`src/rtl/pll_loop_nco_pkg.sv`:
```
// Shared definitions for the PLL back end: state encoding, default widths,
// nominal FCW and the saturating adder shared with the phase detector.
package pll_pkg;

  localparam int unsigned PLL_ERR_W   = 12;
  localparam int unsigned PLL_PHASE_W = 24;
  localparam int unsigned PLL_INT_W   = 20;

  localparam logic [PLL_PHASE_W-1:0] PLL_FCW_NOM = 24'h100000;

  typedef enum logic [1:0] {
    IDLE    = 2'd0,
    ACQUIRE = 2'd1,
    LOCKED  = 2'd2
  } pll_state_t;

  // Signed add clamped to a w-bit two's complement range (w <= 32).
  function automatic logic signed [31:0] sat_add(
    input logic signed [31:0] a,
    input logic signed [31:0] b,
    input int unsigned        w
  );
    logic signed [32:0] sum;
    logic signed [32:0] hi;
    logic signed [32:0] lo;
    sum = {a[31], a} + {b[31], b};
    hi  = (33'sd1 <<< (w - 1)) - 33'sd1;
    lo  = -(33'sd1 <<< (w - 1));
    if (sum > hi) begin
      return hi[31:0];
    end else if (sum < lo) begin
      return lo[31:0];
    end
    return sum[31:0];
  endfunction

endpackage

```
`src/rtl/pll_loop_nco_nco.sv`:
```
// Phase-accumulator NCO: advances by the FCW every clock and exposes the
// recovered clock, a carry-out wrap strobe and the truncated phase.
module pll_nco
  import pll_pkg::*;
#(
  parameter int unsigned PHASE_W = PLL_PHASE_W
) (
  input  logic               clock,
  input  logic               reset_n,
  input  logic [PHASE_W-1:0] fcw,
  output logic [11:0]        phase_out,
  output logic               nco_clk_out,
  output logic               nco_wrap
);

  logic [PHASE_W-1:0] phase_acc;
  logic [PHASE_W:0]   acc_sum;

  assign acc_sum = {1'b0, phase_acc} + {1'b0, fcw};

  always_ff @(posedge clock or negedge reset_n) begin
    if (!reset_n) begin
      phase_acc <= '0;
      nco_wrap  <= 1'b0;
    end else begin
      phase_acc <= acc_sum[PHASE_W-1:0];
      nco_wrap  <= acc_sum[PHASE_W];
    end
  end

  assign phase_out   = phase_acc[PHASE_W-1 -: 12];
  assign nco_clk_out = phase_acc[PHASE_W-1];

endmodule

```
`src/rtl/pll_loop_nco.sv`:
```
// Digital PLL back end: PI loop filter producing the FCW, NCO, and a lock
// detector compiled in only when PLL_LOCK_DETECT_EN is defined.
module pll_loop_nco
  import pll_pkg::*;
#(
  parameter int unsigned        ERR_W       = PLL_ERR_W,
  parameter int unsigned        PHASE_W     = PLL_PHASE_W,
  parameter int unsigned        INT_W       = PLL_INT_W,
  parameter int unsigned        KP_SHIFT    = 2,
  parameter int unsigned        KI_SHIFT    = 8,
  parameter logic [PHASE_W-1:0] FCW_NOM     = PLL_FCW_NOM,
  parameter int unsigned        LOCK_THRESH = 32,
  parameter int unsigned        LOCK_COUNT  = 64
) (
  input  logic                    clock,
  input  logic                    reset_n,
  input  logic signed [ERR_W-1:0] err_in,
  input  logic                    err_valid,
  input  logic                    enable,
  output logic [PHASE_W-1:0]      fcw_out,
  output logic [11:0]             phase_out,
  output logic                    nco_clk_out,
  output logic                    nco_wrap,
  output logic                    integ_sat,
  output logic                    locked
);

  localparam logic signed [INT_W-1:0]   INT_MAX = {1'b0, {(INT_W-1){1'b1}}};
  localparam logic signed [INT_W-1:0]   INT_MIN = {1'b1, {(INT_W-1){1'b0}}};
  localparam logic signed [PHASE_W+1:0] NOM_EXT = {2'b00, FCW_NOM};
  localparam logic signed [PHASE_W+1:0] FCW_MAX = {3'b000, {(PHASE_W-1){1'b1}}};

  pll_state_t               state;
  logic signed [INT_W-1:0]  integ;
  logic signed [ERR_W-1:0]  prop;
  logic signed [INT_W-1:0]  integ_nxt;
  logic signed [PHASE_W+1:0] fcw_sum;
  logic [PHASE_W-1:0]       fcw_clamp;

  always_comb begin
    integ_nxt = INT_W'(sat_add(32'(integ), 32'(err_in), INT_W));
  end

  // Sum is two bits wider than the FCW so both negative and above-Nyquist
  // results are visible before the clamp.
  always_comb begin
    fcw_sum   = NOM_EXT + (PHASE_W+2)'(prop) + (PHASE_W+2)'(integ >>> KI_SHIFT);
    fcw_clamp = fcw_sum[PHASE_W-1:0];
    if (fcw_sum < 0) begin
      fcw_clamp = '0;
    end else if (fcw_sum > FCW_MAX) begin
      fcw_clamp = FCW_MAX[PHASE_W-1:0];
    end
  end

  assign integ_sat = (integ == INT_MAX) || (integ == INT_MIN);

`ifdef PLL_LOCK_DETECT_EN
  localparam int unsigned        CNT_W   = $clog2(LOCK_COUNT + 1);
  localparam logic [CNT_W-1:0]   CNT_MAX = CNT_W'(LOCK_COUNT);
  localparam logic [ERR_W:0]     THR_LO  = (ERR_W+1)'(LOCK_THRESH);
  localparam logic [ERR_W:0]     THR_HI  = (ERR_W+1)'(2 * LOCK_THRESH);

  logic signed [ERR_W:0] err_ext;
  logic [ERR_W:0]        err_abs;
  logic [CNT_W-1:0]      lock_cnt;
  logic [CNT_W-1:0]      lock_cnt_nxt;

  // One extra bit keeps |-2^(ERR_W-1)| representable.
  assign err_ext = {err_in[ERR_W-1], err_in};
  assign err_abs = err_in[ERR_W-1] ? (ERR_W+1)'(-err_ext) : (ERR_W+1)'(err_ext);

  always_comb begin
    lock_cnt_nxt = lock_cnt;
    if (err_abs > THR_LO) begin
      lock_cnt_nxt = '0;
    end else if (lock_cnt != CNT_MAX) begin
      lock_cnt_nxt = lock_cnt + CNT_W'(1);
    end
  end
`else
  assign locked = 1'b0;
`endif

  always_ff @(posedge clock or negedge reset_n) begin
    if (!reset_n) begin
      state   <= IDLE;
      integ   <= '0;
      prop    <= '0;
      fcw_out <= FCW_NOM;
`ifdef PLL_LOCK_DETECT_EN
      lock_cnt <= '0;
      locked   <= 1'b0;
`endif
    end else begin
      fcw_out <= fcw_clamp;
      if (!enable) begin
        state <= IDLE;
        integ <= '0;
        prop  <= '0;
`ifdef PLL_LOCK_DETECT_EN
        lock_cnt <= '0;
        locked   <= 1'b0;
`endif
      end else begin
        case (state)
          IDLE: begin
            state <= ACQUIRE;
            integ <= '0;
            prop  <= '0;
`ifdef PLL_LOCK_DETECT_EN
            lock_cnt <= '0;
`endif
          end
          default: begin
            if (err_valid) begin
              prop  <= err_in >>> KP_SHIFT;
              integ <= integ_nxt;
`ifdef PLL_LOCK_DETECT_EN
              lock_cnt <= lock_cnt_nxt;
              if (state == ACQUIRE && lock_cnt_nxt == CNT_MAX) begin
                state  <= LOCKED;
                locked <= 1'b1;
              end else if (state == LOCKED && err_abs > THR_HI) begin
                state  <= ACQUIRE;
                locked <= 1'b0;
              end
`endif
            end
          end
        endcase
      end
    end
  end

  pll_nco #(
    .PHASE_W(PHASE_W)
  ) u_nco (
    .clock      (clock),
    .reset_n    (reset_n),
    .fcw        (fcw_out),
    .phase_out  (phase_out),
    .nco_clk_out(nco_clk_out),
    .nco_wrap   (nco_wrap)
  );

endmodule

```
`config.mk`:
```
export PLATFORM = ihp-sg13g2
export DESIGN_NAME = pll_loop_nco
export DESIGN_NICKNAME = d
export VERILOG_FILES = /design/src/rtl/pll_loop_nco_pkg.sv /design/src/rtl/pll_loop_nco_nco.sv /design/src/rtl/pll_loop_nco.sv
export SDC_FILE = /design/constraint.sdc
export NUM_CORES = 1
export LEC_CHECK = 0
export BUFFER_PORTS_ARGS = -buffer_cell sg13g2_buf_4
export CELL_PAD_IN_SITES_DETAIL_PLACEMENT = 0
export CELL_PAD_IN_SITES_GLOBAL_PLACEMENT = 1
export CORE_ASPECT_RATIO = 1.75
export CORE_MARGIN = 25
export CORE_UTILIZATION = 47
export CTS_BUF_LIST = sg13g2_buf_8 sg13g2_buf_16
export CTS_CLUSTER_DIAMETER = 30
export DETAILED_ROUTE_END_ITERATION = 12
export PLACE_DENSITY_LB_ADDON = 0.1
export SYNTH_ARGS = -nofsm -noshare
export SYNTH_HDL_FRONTEND = slang
export SYNTH_SLANG_ARGS = --single-unit
```
`constraint.sdc`:
```
create_clock -name clock -period 2.6 [get_ports clock]
set_input_delay 0.39 -clock clock [delete_from_list [all_inputs] [get_ports clock]]
set_output_delay 0.39 -clock clock [all_outputs]
set_load 0.05 [all_outputs]
```
# Word level (Yosys, flattened, before mapping)
# Cells that the tools add are included.
totals:
  output_inout_bits: 40
  elab_cells: 35
  register_bits: 83
op_classes:
  add_sub_neg: 4
  n_eq_ne: 4
  n_lt_le_gt_ge: 4
  reduce_logical: 2
  mux: 15
ops:
  columns: ["cell", "count"]
  rows:
  - ["$mux 20", 6]
  - ["$mux 24", 2]
  - ["$eq 20x20->1 const B", 2]
  - ["$mux 12", 3]
  - ["$add 24x24->25", 1]
  - ["$add 23x12->24", 1]
  - ["$gt 24x24->1 const B", 1]
  - ["$lt 24x1->1 const B", 1]
  - ["$add 22x12->23 const A", 1]
  - ["$add 20x12->21", 1]
  - ["$gt 21x20->1 const B", 1]
  - ["$lt 21x20->1 const B", 1]
  - ["$mux 2", 2]
  - ["$ne 3x2->1 const B", 1]
  - ["$logic_not 2->1", 1]
  - ["$mux 1", 2]
  - ["$ne 2x1->1 const B", 1]
  - ["$logic_or 1x1->1", 1]

# Logic depth before layout (Yosys ltp)
# Gate-level depths: netlist of run 1.
logic_depth:
  word_depth: 8
  mapped_depth: 14

# By module
# Synthesis of run 1 repeated with hierarchy kept, for this count alone.
unflattened:
  cells_unflattened: 714
  area_unflattened_um2: 9799.0
by_module_without_submodules:
  columns: ["mod", "area_each_um2", "instances", "cells_per_inst"]
  rows:
  - ["pll_loop_nco", 6660.3, 1, 503]
  - ["pll_nco", 3138.8, 1, 211]

# Least setup slack after synthesis of run 1
# No wires, ideal clock.
synth_path:
  path_type: "in2reg"
  startpoint: "input port err_in[4]"
  endpoint: "register integ[9]"
  setup_slack_ps: 661
  path_buffers: 4
  arrival_time_ps: 1812
  t_required_ps: 2473
  stages: 13
  cell_sequence: "buf_1 > o21ai_1 > a221oi_1 > o21ai_1 > a221oi_1 > a221oi_1 > buf_4 > or2_2 > buf_8 > nor3_2 > buf_8 > a21oi_1 > o21ai_1"
synth_via:
  elab_chain_cells: 8
synth_rtl:
  columns: ["element", "line", "rtl"]
  rows:
  - ["from (decl)", "pll_loop_nco.sv:17", "input logic signed [ERR_W-1:0] err_in,"]
  - ["$add 20x12->21 (*)", "pll_loop_nco_pkg.sv:26", "sum = {a[31], a} + {b[31], b};"]
  - ["$lt 21x20->1", "pll_loop_nco_pkg.sv:31", "end else if (sum < lo) begin"]
  - ["$mux 1", "pll_loop_nco_pkg.sv:31", null]
  - ["$mux 1", "pll_loop_nco_pkg.sv:29", "if (sum > hi) begin"]
  - ["$mux 20 (*)", "pll_loop_nco_pkg.sv:34", "return sum[31:0];"]
  - ["$mux 20 (*)", "pll_loop_nco.sv:116", "if (err_valid) begin"]
  - ["$mux 20 (*)", "pll_loop_nco.sv:106", "case (state)"]
  - ["$mux 20 (*)", "pll_loop_nco.sv:97", "if (!enable) begin"]
  - ["to (signal assigned)", "pll_loop_nco.sv:118", "integ <= integ_nxt;"]
  - ["to (decl)", "pll_loop_nco.sv:34", "logic signed [INT_W-1:0] integ;"]
# Mark *: on every way between the ends. The rest lies on a longest branch, timed or not. The select of a mux whose other input is x is not followed.
# A chain may end at the register's enable or synchronous reset.

# Worst setup path after layout of run 1
layout_path:
  startpoint: "register integ[4]"
  endpoint: "register integ[6]"
layout_via:
  elab_chain_cells: 8
layout_rtl:
  columns: ["element", "line"]
  rows:
  - ["$add 20x12->21 (*)", "pll_loop_nco_pkg.sv:26"]
  - ["$lt 21x20->1", "pll_loop_nco_pkg.sv:31"]
  - ["$mux 1", "pll_loop_nco_pkg.sv:31"]
  - ["$mux 1", "pll_loop_nco_pkg.sv:29"]
  - ["$mux 20 (*)", "pll_loop_nco_pkg.sv:34"]
  - ["$mux 20 (*)", "pll_loop_nco.sv:116"]
  - ["$mux 20 (*)", "pll_loop_nco.sv:106"]
  - ["$mux 20 (*)", "pll_loop_nco.sv:97"]
# Marks and branches as above.

==> reports/summary.txt, run 1 <==
Most used DFF post-synth: sg13g2_dfrbpq_1
final count of hold timing violations: 0
Total Negative Setup Slacks: 0 ns
setup slack on the worst flop-to-flop path: 0.36 ns
number of iterations in the first detailed-routing pass: 5
maximum clock insertion buffer count: 2
overall track demand over capacity in global routing: 6.86%
largest net degree at the start of global routing: 17
portion of the clock cycle consumed by the worst path in the final layout: 86.0%
post-CTS repair timing setup buffer count: 0
clock tree from TritonCTS: done
shortest period the worst path allows: 2.24 ns
family with the most delay on the worst path: compound AO/OA/AOI/OAI gates
CTS Hold Bufs: 0
worst r2r src: integ[4]
wire length of the first global-routing pass: 26800 um
maximum clock frequency: 447 MHz
leakage power total: 580 nW
final antenna-violating net count: 0
remaining max-slew budget at the tightest pin: 83.5%
number of synthesized register bits: 70
synthesis warning total: 1
clock latency reported for the late side of the worst-skew pair: 0.30 ns
detailed router's first-iteration violation count: 253
Final Power: 4.34 mW
final RePlAce weighted congestion: 0.527
instance count along the most critical hold path: 1
average size of a mapped cell: 14.6 um2
clock sink count: 70
required time worst endpoint: 2.76 ns
max layer used: Metal5
Cell Pwr Density: 443 nW/um2
inserted tap cell count: 0
endpoint type of the worst setup path: register
area share of the leading cell type in the synthesized netlist: 39.5%
cell area after placement: 9000 um2
count of port buffers added during placement: 51
number of unique standard cell types used by synthesis: 36
amount of wire on Metal4 after detailed routing: 976 um
WP buf/inv: 2
Mapped Area: 8680 um2
pins over their fanout limit: 1
most numerous cell in the Yosys netlist: sg13g2_dfrbpq_1
portion of the post-synthesis area used by sequential elements: 39.5%
worst setup path category: register to register
post-synthesis instance total: 595
Routed WL: 17100 um
root buf cell: sg13g2_buf_8
Critical Path AT: 2.40 ns
endpoint of the worst hold path: state[0]
final-report setup violation count: 0
type of origin of the critical path: register
HPWL Detailed: 13600 um
leading post-synthesis cells by instance count: 70 x sg13g2_dfrbpq_1, 54 x sg13g2_nand2_1, 52 x sg13g2_xnor2_1
Resized cells post-CTS: 0
largest fanout on the critical path: 8
area growth from synthesis to layout: 13.0%
drt wl/cell: 26.6 um
Layout Skew: 0.00500 ns
Worst Reg-to-Reg Cells: 11
result of the run: finished with violations
total grt overflow: 0
worst hold-check path type: input pin to register
critical path cell sequence: buf_1, o21ai_1, a221oi_1, o21ai_1, a221oi_1, a221oi_1, or2_2, nor3_2, buf_1, a21oi_1, o21ai_1
max-cap viol count: 0
initial core utilization: 47.8%
Hold Slack: 0.189 ns
max incr delay on CP: 0.30 ns
ports placed on the boundary: 56
violated checks: max-fanout violations
Post-Layout Inst Area: 9810 um2
final antenna diode count: 0
Worst Setup Slack, final: 0.363 ns
fraction of final layout cells with drive strength greater than 1: 12.3%
final-stage net count: 651
reg2reg end: integ[6]
wire length on Metal2: 9990 um
Chip Width: 153 um
CP max stage cell: sg13g2_a221oi_1
number of buffers added by the clock tree synthesis step: 17
overall die area: 35100 um2
number of max-slew violations in the final report: 0
slew at the pin with the worst max-slew slack: 0.413 ns
Metal3 wire len: 6150 um
pre-CTS worst setup slack: 0.353 ns
vias in the first global route: 3985
H-Tree Level Count: 4
Clock transition at path regs: 0.03 ns
largest area contributor in the netlist: sg13g2_dfrbpq_1
RSZ-0062 raised after global routing: false
total via count in the routed design: 4177
Core Area: 18200 um2
y dimension of the die: 230 um
top cells by area in the synthesized netlist: sg13g2_dfrbpq_1 40%, sg13g2_xnor2_1 8.7%, sg13g2_nand2_1 4.5%
Vias/cell: 6.50
remaining design rule violation count: 0
Hold Path Origin: enable
Rows: 47
filler cell count in the final layout: 1041
worst supply voltage drop on vdd: 4260 uV
antenna violations before repair: 0
kinds of logic (layout without fill, tap and decap cells):
kind of cell              Yosys count  in the layout  synth area share (%)
AOI/OAI and AO/OA                 122            122                  14.4
buffers and inverters             106            151                  10.4
other                               1              4                0.0836
xor gates and xnor gates           74             74                  12.4
DFF                                70             70                  39.5
and+or+nand+nor                   219            219                  22.6
muxes                               3              3                 0.627
layer usage:
metal / track usage (%) / vias to the layer above
Metal3: 8.80 / 142
Metal4: 0.237 / 2
Metal1: - / 2133
Metal2: 19.9 / 1900
Metal5: 0 / -
registers in the layout, indices dropped and copies added (netlist names):
name             flops
u_nco.phase_acc     24
fcw_out             14
integ               20
u_nco.nco_wrap       1
state                1
prop                10
placed cells by master, fill, tap and decap left out, drive strengths merged:
cell type  count
o21ai         38
a22oi         24
dfrbpq        70
and3           7
nor2b          6
mux2           3
xor2          22
nand2         55
nand3b         6
or4            4
nand2b        10
nand4         16
tielo          4
a21oi         39
and4           2
inv           49
a21o          12
or2            6
nor3          15
buf          102
xnor2         52
a221oi         9
and2          16
nor2          42
nand3         26
nor4           8
final cells by class:
class	count	area (um2)	area share, %
clock buffer	17	749	7.64
inverter	39	212	2.16
timing repair buffer	85	992	10.1
multi-input combinational	418	4340	44.3
sequential	70	3430	35.0
tie	4	29.0	0.296
clock inverter	10	54.4	0.555
report_power, final:
group          internal [mW]  total [mW]  switching [mW]
Sequential              1.81        1.99           0.183
Combinational          0.425        1.03           0.606
Clock                  0.931        1.32           0.387
stage by stage:
stage          util, %  instances
6_report          54.0        643
5_1_grt           54.0        643
4_1_cts           54.0        643
3_5_place_dp      49.6        616
3_3_place_gp      49.6        616
2_1_floorplan        -        598
worst max-delay path by stage:
stage,startpoint,end,cells past startpoint
floorplan,err_in[4],integ[9],13
global placement,err_in[0],integ[9],11
global route,integ[4],integ[6],11
finish,integ[4],integ[6],11
detailed placement,err_in[0],integ[8],11
CTS,integ[11],integ_sat,8
No activity file was read; power rests on OpenSTA's default activity.
==> inputs of run 2 (changes only) <==
==> constraint.sdc (replaced) <==
create_clock -name clock -period 2.07 [get_ports clock]
set_input_delay 0.3105 -clock clock [delete_from_list [all_inputs] [get_ports clock]]
set_output_delay 0.3105 -clock clock [all_outputs]
set_load 0.05 [all_outputs]
==> run 2 against run 1 <==
Against the previous run: the run still ends with max-fanout violations unresolved; highest routed layer is now Metal4; critical path depth is 3 lower; largest power group unchanged; power rose by 26%; largest cell class unchanged; sequential cell count unchanged.
==> reports/summary.txt, run 2 (synthesized netlist as in run 1, its figures left out) <==
area of all sequential standard cells: 3430 um2
Final Power: 5.46 mW
launch point of the critical path: integ[12]
overall die area: 35100 um2
slew at the pin with the worst max-slew slack: 0.399 ns
count of port buffers added during placement: 51
initial core utilization: 47.8%
Clock transition at path regs: 0.03 ns
Finished Core Util: 54.8%
H-Tree Level Count: 4
area growth from synthesis to layout: 14.7%
detailed router's first-iteration violation count: 197
total via count in the routed design: 4082
HPWL Detailed: 13800 um
biggest registers after layout: u_nco.phase_acc: 24 flops, integ: 20 flops, fcw_out: 14 flops
shortest period the worst path allows: 1.93 ns
CTS Hold Bufs: 0
Core Area: 18200 um2
clock tree from TritonCTS: done
final RePlAce weighted congestion: 0.525
most common library cell in the layout ignoring fill and taps: sg13g2_dfrbpq_1
pins over their fanout limit: 1
antenna violations before repair: 0
maximum clock frequency: 519 MHz
worst supply voltage drop on vdd: 5730 uV
Worst Setup Slack, final: 0.145 ns
wire length of the first global-routing pass: 26800 um
Vias/cell: 6.22
worst r2r src: integ[1]
required time worst endpoint: 1.76 ns
root buf cell: sg13g2_buf_8
total grt overflow: 0
type of origin of the critical path: register
portion of the clock cycle consumed by the worst path in the final layout: 93.0%
Post-Layout Inst Area: 9960 um2
inserted tap cell count: 0
overall track demand over capacity in global routing: 6.89%
remaining design rule violation count: 0
Cell Pwr Density: 549 nW/um2
largest fanout on the critical path: 7
final antenna-violating net count: 0
most frequent cells in the layout: 67 x sg13g2_dfrbpq_1, 52 x sg13g2_nand2_1, 52 x sg13g2_xnor2_1, 51 x sg13g2_buf_4, 49 x sg13g2_inv_1
max-cap viol count: 0
endpoint type of the worst setup path: primary output
Hold Path Origin: enable
worst hold-check path type: input pin to register
largest net degree at the start of global routing: 17
Layout Skew: 0.00409 ns
y dimension of the die: 230 um
clock latency reported for the late side of the worst-skew pair: 0.29 ns
ports placed on the boundary: 56
Rows: 47
final-stage net count: 664
number of max-slew violations in the final report: 0
pre-CTS worst setup slack: 0.0570 ns
number of iterations in the first detailed-routing pass: 4
worst setup path category: register to primary output
flip-flop count of the largest register after layout: 24
Total Negative Setup Slacks: 0 ns
violated checks: max-fanout violations
register with the most flip-flops: u_nco.phase_acc
number of buffers added by the clock tree synthesis step: 17
multi-input gate area in the final layout: 4370 um2
result of the run: finished with violations
Chip Width: 153 um
Routed WL: 17100 um
clock sink count: 70
leakage power total: 577 nW
drt wl/cell: 26.0 um
Critical Path AT: 1.61 ns
final antenna diode count: 0
final-report setup violation count: 0
remaining max-slew budget at the tightest pin: 84.1%
vias in the first global route: 3872
maximum clock insertion buffer count: 2
fraction of final layout cells with drive strength greater than 1: 13.4%
final count of hold timing violations: 0
filler cell count in the final layout: 1014
cell area after placement: 9090 um2
run 2: cell types whose count changed in the layout (fill, tap and decap cells not counted), sizes merged:
cell | previous run | this run
buf | 102 | 115
run 2: final timing paths:
check / end / slack, ns / cells past startpoint
max: integ_sat / 0.14 / 8
min: state[0] / 0.11 / 1
max reg2reg: integ[12] / 0.18 / 11
min reg2reg: u_nco.phase_acc[22] / 0.30 / 1
max in group asynchronous: u_nco.phase_acc[22] / 1.33 / 3
min in group asynchronous: integ[14] / 0.24 / 1
run 2: timing repair:
action	4_1_cts	5_1_grt
setup buffers	1	2
gates resized for setup	2	5
pin swaps	0	4
setup endpoints to repair	1	11
run 2: final cells by class:
type / count / area share [%]
inverters: 39 / 2.13
clock inverters: 10 / 0.547
repair buffers: 98 / 11.1
tie cells: 4 / 0.292
clock buffers: 17 / 7.53
multi-input cells: 418 / 43.9
flip-flops and latches: 70 / 34.5
run 2: report_power, final:
group | internal (mW) | switching (mW)
combinational | 0.540 | 0.768
clock | 1.17 | 0.469
sequential | 2.28 | 0.238
run 2: worst max-delay path: stages, from the launching register on:
cell and delay [ns]:
sg13g2_dfrbpq_2 0.25, sg13g2_and3_1 0.16, sg13g2_and2_1 0.12, sg13g2_nand2_2 0.08
sg13g2_inv_1 0.06, sg13g2_nand4_1 0.16, sg13g2_nand2b_2 0.17, sg13g2_o21ai_1 0.14
sg13g2_buf_4 0.17
run 2: through the flow:
step	hold WS [ns]	cells
floorplan	0.259	598
global placement	0.270	626
detailed placement	0.287	626
CTS	0.0962	654
global route	0.0817	656
finish	0.113	656
run 2: metal layers:
| layer | GRT usage [%] | wire [um] | up-vias |
|---|---|---|---|
| Metal4 | 0.211 | 1110 | 0 |
| Metal3 | 8.34 | 6050 | 120 |
| Metal1 | - | - | 2165 |
| Metal5 | 0 | 0 | - |
| Metal2 | 20.6 | 9920 | 1797 |
==> inputs of run 3 (changes only) <==
--- a/config.mk
+++ b/config.mk
@@ -10,7 +10,7 @@
 export CELL_PAD_IN_SITES_GLOBAL_PLACEMENT = 1
 export CORE_ASPECT_RATIO = 1.75
 export CORE_MARGIN = 25
-export CORE_UTILIZATION = 47
+export CORE_UTILIZATION = 42
 export CTS_BUF_LIST = sg13g2_buf_8 sg13g2_buf_16
 export CTS_CLUSTER_DIAMETER = 30
 export DETAILED_ROUTE_END_ITERATION = 12
==> constraint.sdc (replaced) <==
create_clock -name clock -period 1.6 [get_ports clock]
set_input_delay 0.24 -clock clock [delete_from_list [all_inputs] [get_ports clock]]
set_output_delay 0.24 -clock clock [all_outputs]
set_load 0.005 [all_outputs]
==> run 3 against run 2 <==
Against the previous run: the flow finishes with violations (max-fanout violations, negative setup slack); sequential cell count stayed put; count of clock-buffer cells in the layout unchanged; clock skew up 0.0023 ns.
==> reports/summary.txt, run 3 (synthesized netlist as in run 1, its figures left out) <==
root buf cell: sg13g2_buf_8
register with the most flip-flops: u_nco.phase_acc
Cell Pwr Density: 628 nW/um2
maximum clock frequency: 577 MHz
count of port buffers added during placement: 51
endpoint type of the worst setup path: register
vias in the first global route: 4323
number of iterations in the first detailed-routing pass: 4
Layout Skew: 0.00637 ns
Internal Dissipation: 5.30 mW
cell with the most instances on the worst path: sg13g2_a221oi_1
Finished Core Util: 55.2%
Hold Slack: 0.0419 ns
final RePlAce weighted congestion: 0.496
clock power share: 30.7%
antenna violations before repair: 0
final-stage net count: 773
pre-CTS worst setup slack: -0.311 ns
flip-flop count of the largest register after layout: 24
remaining max-slew budget at the tightest pin: 82.0%
largest net degree at the start of global routing: 17
critical path cell sequence: a21oi_2, o21ai_1, a221oi_1, a221oi_1, buf_2, a221oi_1, buf_4, o21ai_1, buf_2, buf_1, nand3b_1, a21oi_1, a21o_1
fraction of power spent switching nets: 23.5%
H-Tree Level Count: 4
shortest period the worst path allows: 1.73 ns
required time worst endpoint: 1.78 ns
pins over their fanout limit: 1
Net Switching: 1.63 mW
final antenna-violating net count: 0
result of the run: finished with violations
CP max stage cell: sg13g2_a221oi_1
Total Negative Setup Slacks: -1.96 ns
leakage power total: 632 nW
number of cells in the finished layout apart from fillers: 765
worst supply voltage drop on vdd: 14600 uV
Worst Setup Slack, final: -0.133 ns
overall track demand over capacity in global routing: 6.46%
final-report setup violation count: 26
part of the total power dissipated in sequential elements: 46.1%
number of max-slew violations in the final report: 0
HPWL Detailed: 14300 um
final count of hold timing violations: 0
Post-Layout Inst Area: 11000 um2
slew at the pin with the worst max-slew slack: 0.452 ns
y dimension of the die: 240 um
placed cells: 711
portion of the clock cycle consumed by the worst path in the final layout: 108%
number of buffers added by the clock tree synthesis step: 17
Chip Width: 159 um
inserted tap cell count: 0
CTS Hold Bufs: 0
worst setup path category: register to register
drt wl/cell: 23.6 um
Routed WL: 18000 um
Logic pwr share: 23.2%
wire length of the first global-routing pass: 28200 um
fraction of final layout cells with drive strength greater than 1: 18.3%
clock tree from TritonCTS: done
area growth from synthesis to layout: 27.1%
biggest registers after layout: u_nco.phase_acc: 24 flops, integ: 20 flops, fcw_out: 14 flops
cell area after placement: 9790 um2
largest fanout on the critical path: 4
remaining design rule violation count: 0
Rows: 49
overall die area: 38100 um2
Clock transition at path regs: 0.03 ns
final antenna diode count: 0
Vias/cell: 5.93
violated checks: max-fanout violations, negative setup slack
worst hold-check path type: input pin to register
initial core utilization: 43.4%
ports placed on the boundary: 56
total grt overflow: 0
Core Area: 20000 um2
detailed router's first-iteration violation count: 263
clock sink count: 70
max-cap viol count: 0
total via count in the routed design: 4535
Critical Path AT: 1.91 ns
most frequent cells in the layout: 128 x sg13g2_buf_1, 63 x sg13g2_dfrbpq_1, 54 x sg13g2_buf_4, 52 x sg13g2_xnor2_1, 50 x sg13g2_nand2_1
max incr delay on CP: 0.24 ns
Final Power: 6.93 mW
maximum clock insertion buffer count: 2
clock latency reported for the late side of the worst-skew pair: 0.30 ns
type of origin of the critical path: register
most common library cell in the layout ignoring fill and taps: sg13g2_buf_1
RSZ-0062 raised after global routing: true
run 3: cell types whose count changed in the layout (fill, tap and decap cells not counted), moves of 3 or more:
cell	change
sg13g2_buf_8	+6
sg13g2_nor3_2	+3
sg13g2_a21oi_2	+14
sg13g2_buf_4	+3
sg13g2_buf_2	+14
sg13g2_dfrbpq_2	+4
sg13g2_dfrbpq_1	-4
sg13g2_buf_1	+86
sg13g2_a21oi_1	-14
sg13g2_nor3_1	-3
run 3: layer usage:
layer   wire [um]  GRT usage [%]  share of wire, %
Metal4        967          0.527               5.4
Metal2      10700           18.3                59
Metal5          0              0                 0
Metal3       6380           8.23                35
run 3: path summary, 6_finish.rpt:
| path | cells past startpoint | to | startpoint | slack (ns) |
|---|---|---|---|---|
| max | 13 | integ[0] | integ[0] | -0.13 |
| min | 1 | state[0] | enable | 0.04 |
| max reg2reg | 13 | integ[0] | integ[0] | -0.13 |
| max in group asynchronous | 3 | integ[19] | reset_n | 0.94 |
| min reg2reg | 1 | u_nco.phase_acc[22] | u_nco.phase_acc[22] | 0.30 |
| min in group asynchronous | 1 | fcw_out[4] | reset_n | 0.15 |
run 3: timing repair:
action	in CTS	in global routing
setup buffers	12	18
endpoints found under the hold margin	0	0
endpoints found under the setup margin	35	38
pin swaps	25	36
gates resized for setup	14	31
run 3: power by group through the flow:
stage,sequential [mW],combinational [mW],clock (mW)
finish,3.19,1.61,2.13
global route,3.24,1.79,2.25
CTS,3.19,1.55,2.17
detailed placement,3.21,1.50,0
global placement,3.20,1.47,0
floorplan,3.13,0.978,0
run 3: worst max-delay path: cells and delay by family (launching register included):
family / cells / cell delay, ns
and+or+nand+nor: 1 / 0.04
buffers and inverters: 4 / 0.47
DFF: 1 / 0.19
AOI/OAI and AO/OA: 8 / 0.91
run 3: final cells by class:
class	count	area (um2)
Multi-Input combinational cell	418	4510
Inverter	39	214
Clock inverter	10	54.4
Tie cell	4	29.0
Clock buffer	17	749
Fill cell	1145	8970
Timing Repair Buffer	207	2040
Sequential cell	70	3440
